--- src/rtl/oflow_core_fsm_fe_param.sv ---
// oflow_core_fsm_fe_param: steps a frame set by set, starting the active PEs and
// gathering their done pulses before handing each set over to registration.
module oflow_core_fsm_fe_param #(
  parameter int PE_NUM = 24,
  parameter int SET_LEN = 11,
  parameter int REMAIN_LEN = 5,
  parameter int TIMEOUT_CYC = 1024
) (
  input  logic                  clk,
  input  logic                  reset,
  input  logic [SET_LEN-1:0]    num_of_sets,
  input  logic                  start_pe,
  input  logic [REMAIN_LEN-1:0] counter_of_remain_bboxes,
  input  logic                  new_set,
  input  logic                  abort,
  input  logic                  done_registration,
  input  logic [PE_NUM-1:0]     done_fe_i,
  output logic [PE_NUM-1:0]     start_fe_i,
  output logic                  done_fe,
  output logic [SET_LEN-1:0]    counter_set_fe,
  output logic                  frame_done,
  output logic                  busy,
  output logic                  timeout_err
);
  localparam logic [1:0] IDLE = 2'd0, DISPATCH = 2'd1, WAIT_FE = 2'd2, WAIT_REG = 2'd3;
  localparam int TW = TIMEOUT_CYC > 1 ? $clog2(TIMEOUT_CYC) : 1;
  localparam logic [PE_NUM-1:0] ONES = '1;
  logic [1:0] state_q, state_d;
  logic [SET_LEN-1:0] nsets_q, nsets_d, cnt_q, cnt_d;
  logic [PE_NUM-1:0] mask_q, mask_d, sticky_q, sticky_d, start_q, start_d, mask_c, hit;
  logic [TW-1:0] tcnt_q, tcnt_d;
  logic reg_seen_q, reg_seen_d, done_q, done_d, fdone_q, fdone_d, busy_q, terr_q, terr_d;
  logic last, complete, expire, proceed;
  int unsigned r;

  always_comb begin
    last = cnt_q == nsets_q - SET_LEN'(1);
    r = 32'(counter_of_remain_bboxes);
    // a partial last set starts only its low R PEs; R of 0 or beyond PE_NUM means a full set
    mask_c = (last && r != 0 && r < PE_NUM) ? ONES >> (PE_NUM - r) : ONES;
    hit = sticky_q | (done_fe_i & mask_q);
    complete = hit == mask_q;
    expire = TIMEOUT_CYC != 0 && tcnt_q == TW'(TIMEOUT_CYC - 1);
    proceed = cnt_q == '0 || reg_seen_q || done_registration;
    state_d = state_q;
    nsets_d = nsets_q;
    cnt_d = cnt_q;
    mask_d = mask_q;
    sticky_d = sticky_q;
    tcnt_d = tcnt_q;
    terr_d = terr_q;
    start_d = '0;
    done_d = 1'b0;
    fdone_d = 1'b0;
    case (state_q)
      IDLE: if (start_pe) begin
        nsets_d = num_of_sets;
        cnt_d = '0;
        terr_d = 1'b0;
        fdone_d = num_of_sets == '0;
        state_d = num_of_sets == '0 ? IDLE : DISPATCH;
      end
      DISPATCH: if (new_set) begin
        start_d = mask_c;
        mask_d = mask_c;
        sticky_d = '0;
        tcnt_d = '0;
        state_d = WAIT_FE;
      end
      WAIT_FE: begin
        sticky_d = hit;
        done_d = complete;
        terr_d = terr_q | (!complete && expire);
        tcnt_d = tcnt_q + TW'(1);
        state_d = complete ? WAIT_REG : expire ? IDLE : WAIT_FE;
      end
      default: if (proceed) begin
        fdone_d = last;
        cnt_d = last ? cnt_q : cnt_q + SET_LEN'(1);
        state_d = last ? IDLE : DISPATCH;
      end
    endcase
    if (abort) begin
      state_d = IDLE;
      cnt_d = '0;
      terr_d = terr_q;
      start_d = '0;
      done_d = 1'b0;
      fdone_d = 1'b0;
    end
    reg_seen_d = (state_d == IDLE || (state_q == WAIT_REG && state_d != WAIT_REG)) ? 1'b0
               : reg_seen_q | (state_q != IDLE && done_registration);
  end

  always_ff @(posedge clk) begin
    if (reset) begin
      state_q <= IDLE;
      nsets_q <= '0;
      cnt_q <= '0;
      mask_q <= '0;
      sticky_q <= '0;
      start_q <= '0;
      tcnt_q <= '0;
      reg_seen_q <= 1'b0;
      done_q <= 1'b0;
      fdone_q <= 1'b0;
      busy_q <= 1'b0;
      terr_q <= 1'b0;
    end else begin
      state_q <= state_d;
      nsets_q <= nsets_d;
      cnt_q <= cnt_d;
      mask_q <= mask_d;
      sticky_q <= sticky_d;
      start_q <= start_d;
      tcnt_q <= tcnt_d;
      reg_seen_q <= reg_seen_d;
      done_q <= done_d;
      fdone_q <= fdone_d;
      busy_q <= state_d != IDLE;
      terr_q <= terr_d;
    end
  end

  assign start_fe_i = start_q;
  assign done_fe = done_q;
  assign counter_set_fe = cnt_q;
  assign frame_done = fdone_q;
  assign busy = busy_q;
  assign timeout_err = terr_q;
endmodule

--- config.mk ---
export PLATFORM = asap7
export DESIGN_NAME = oflow_core_fsm_fe_param
export DESIGN_NICKNAME = d
export VERILOG_FILES = /design/src/rtl/oflow_core_fsm_fe_param.sv
export SDC_FILE = /design/constraint.sdc
export NUM_CORES = 1
export LEC_CHECK = 0
export ABC_AREA = 1
export BUFFER_PORTS_ARGS = -buffer_cell BUFx2_ASAP7_75t_R
export CORE_MARGIN = 1.2
export CORE_UTILIZATION = 45
export CORNER = BC
export CTS_BUF_LIST = BUFx16f_ASAP7_75t_R
export DETAILED_ROUTE_END_ITERATION = 8
export GPL_ROUTABILITY_DRIVEN = 0
export PLACE_DENSITY_LB_ADDON = 0.12
export SLEW_MARGIN = 25
export SYNTH_ARGS = -nofsm -noshare
export SYNTH_HDL_FRONTEND = slang
export SYNTH_SLANG_ARGS = --single-unit
--- constraint.sdc ---
# times in ps, capacitances in fF
create_clock -name clk -period 280 [get_ports clk]
set_clock_uncertainty 20 [all_clocks]
set_input_delay 42 -clock clk [delete_from_list [all_inputs] [get_ports clk]]
set_output_delay 42 -clock clk [all_outputs]
set_load 1 [all_outputs]
==> impl_metrics.csv <==
group,metric,value,unit
die,io-pin-count,85,
clock_tree,cts_tree,"done",
synth,yosysSeqAreaShare,0.347,
grt,gr-total-overflow,0,
grt,grt_pass1_vias,6469,
synth,synthSimpleGateAreaFrac,0.285,
timing,rsz0062_at_grt,"yes",
finish,final_cell_mix,"155 x INVx1, 110 x DFFHQNx1, 104 x NAND2x1",
synth,synth_nets,843,
timing,setup_violations,22,
finish,fin_area,110,um2
timing,worst_pin_slew,103,ps
synth,synth_comb_area_leader,"simple AND/OR/NAND/NOR gates",
critical_path,cp.arrival,292,ps
drt,drt_iter0_drc,148,
timing,final.setup.tns,-39.6,ps
die,core-area,201,um2
timing,layout_worst_path_cycle_share,1.02,
finish,fin_cells,1016,
clock_tree,cts_buffers,9,
drt,dr_wl_m3,919,um
critical_path,cp.buffers_inverters,2,
finish,drive_gt1_frac,0.295,
timing,max_freq,3520,MHz
power,p_per_area,13500,nW/um2
clock_tree,clockBufferDepth,2,
drt,route.m4.wl,103,um
synth,syn_avg_cell_area,0.117,um2
timing,finalCriticalPeriod,284,ps
clock_tree,cts.sinks,111,
placement,hpwl,1.45,mm
clock_tree,clock_latency,40,ps
drt,routed_wl,1.80,mm
synth,yosysWarningCount,1,
worst_hold_path,hold_path_class,"input port to flop",
drt,routedWlPerCell,1.77,um
critical_path,start_kind,"flop",
die,die-height,16.8,um
finish,mostFrequentLayoutCell,"INVx1",
timing,relSlewSlack,0.679,
synth,syn_inst,797,
placement,placed_area,104,um2
clock_tree,clkTransAtPathRegs,12,ps
power,total_power,1.48,mW
synth,synth_fa_ha_area_frac,0,
synth,synth-compound-area-share,0.232,
clock_tree,postCtsHoldBufs,0,
drt,ant_nets,0,
critical_path,cp_common_cell,"NOR2x2",
placement,numPortBuffers,84,
critical_path,critPathCaptureType,"flop",
die,initial_core_util,0.465,
timing,setup_slack,-4.46,ps
timing,maxSlewViolCount,0,
synth,synth_area,93.3,um2
critical_path,crit_required,288,ps
critical_path,cp_top_family,"simple AND/OR/NAND/NOR gates",
synth,synth_cell_type_count,32,
synth,ys_async_sr_fraction,0,
drt,viasPerCell,6.36,
placement,place_inst,995,
synth,yosys_most_used_dff,"DFFHQNx1",
grt,grt_pass1_wl,2.97,mm
finish,n_antenna_cell,0,
synth,synth-xor-area-share,0.0380,
critical_path,slowest_delay,46,ps
critical_path,crit_type,"flop to flop",
job,drv_cap,0,
grt,grt_use_total,0.0794,
die,die-width,16.8,um
timing,hold_viol_final,0,
drt,num_vias,6466,
die,die_area,282,um2
drt,wl_m2,716,um
run_status,outcome,"complete, but fails checks",
die,rows,52,
critical_path,slowest_stage,"DFFHQNx2",
synth,ys_seq_elements,111,
critical_path,cp_cell_sequence,"NAND2x2 > NOR2x2 > INVx2 > NAND2x1 > XOR2x2 > NOR2x2 > NAND2x2 > NOR2x2 > NAND2x1 > NOR2x1 > NOR2x2 > BUFx3 > NOR2x1 > AOI211x1",
power,p_leak,72.6,nW
critical_path,cp_max_fo,6,
finish,layout.nets,953,
drt,drc,0,
clock_tree,ctsHtreeMaxLevel,3,
clock_tree,cts-root-buf,"BUFx16f",
finish,seqCellArea,32.4,um2
finish,multi_input_comb_area,52.3,um2
grt,grt_max_degree,26,
finish,area_growth,17.6,%
power,vdd_drop_max,4720,uV
run_status,violations,"negative setup slack",
drt,dr.pass1.iters,4,
finish,n_fill_cell,1100,
-- cells in the mapped netlist (8+ instances only) --
cell type  count  share of area
AND2x2        20          0.019
AND3x1         8         0.0075
AO21x1        51          0.048
AO32x1        16          0.020
AOI21x1       41          0.051
BUFx2         25          0.020
DFFHQNx1     111           0.35
INVx1        157          0.074
NAND2x1      108           0.10
NOR2x1        95          0.089
NOR2x2         8          0.012
OA211x2       31          0.039
OA21x2        25          0.027
OAI21x1       33          0.041
XOR2x2        17          0.029
-- worst min-delay path: cells and delay by family --
kind | cells | cell delay, ps
compound gates | 2 | 15
buf+inv | 1 | 13
simple gates | 1 | 9
-- cell families after synthesis --
kind of cell	Yosys count
compound gates	200
flops	111
buf+inv	188
simple gates	276
xor+xnor	22
-- power by group --
group | switching, mW | total, mW | internal, mW
logic | 0.134 | 0.231 | 0.0973
clock network | 0.275 | 0.624 | 0.348
registers | 0.0120 | 0.627 | 0.615
total | 0.421 | 1.48 | 1.06
-- metrics by stage --
stage / setup slack (ps) / hold slack [ps] / util
floorplan: -19.1 / 20.7 / -
global placement: -4.83 / 22.3 / 0.518
detailed placement: -8.04 / 22.9 / 0.518
CTS: -5.03 / 7.87 / 0.546
global route: -15.2 / 9.89 / 0.547
finish: -4.46 / 10.2 / 0.547
-- path summary, 6_finish.rpt --
path         cells past startpoint                        endpoint  slack [ps]                    start
max                             14  counter_set_fe[0]$_SDFFE_PP0P_          -4  nsets_q[1]$_SDFFE_PP0P_
min                              4           state_q[0]$_SDFF_PP0_          10                    abort
max reg2reg                     14  counter_set_fe[0]$_SDFFE_PP0P_          -4  nsets_q[1]$_SDFFE_PP0P_
min reg2reg                      1          tcnt_q[9]$_SDFFE_PP0P_          23   tcnt_q[9]$_SDFFE_PP0P_
-- area by class of cell --
class                      instances  share of cell area
clock buffer                      10              0.0292
clock inverter                     6              0.0150
inverter                         160              0.0645
multi-input combinational        499               0.476
sequential                       111               0.295
tap                              104              0.0276
timing repair buffer             126              0.0928
-- routing by layer --
metal | vias up | share of wire | global-route usage
M2 | 3422 | 0.40 | 0.173
M5 | 0 | 0.034 | 0.0241
M3 | 247 | 0.51 | 0.170
M6 | 0 | 0 | 0
M4 | 53 | 0.057 | 0.0165
M1 | 2744 | - | -
M7 | - | 0 | 0
-- flip-flops by register name, summed over array words and instances (netlist names) --
register,flops
frame_done,1
sticky_q,24
state_q,2
tcnt_q,10
busy,1
mask_q,24
done_fe,1
start_fe_i,24
reg_seen_q,1
counter_set_fe,11
nsets_q,11
timeout_err,1
-- what timing repair did --
action | in CTS | in global routing
cloned | 2 | 0
endpoints found under the setup margin | 41 | 54
setup buffers | 3 | 0
pin swaps | 8 | 15
resized for setup | 10 | 1
Note: power is estimated with default switching activity, not from simulation.
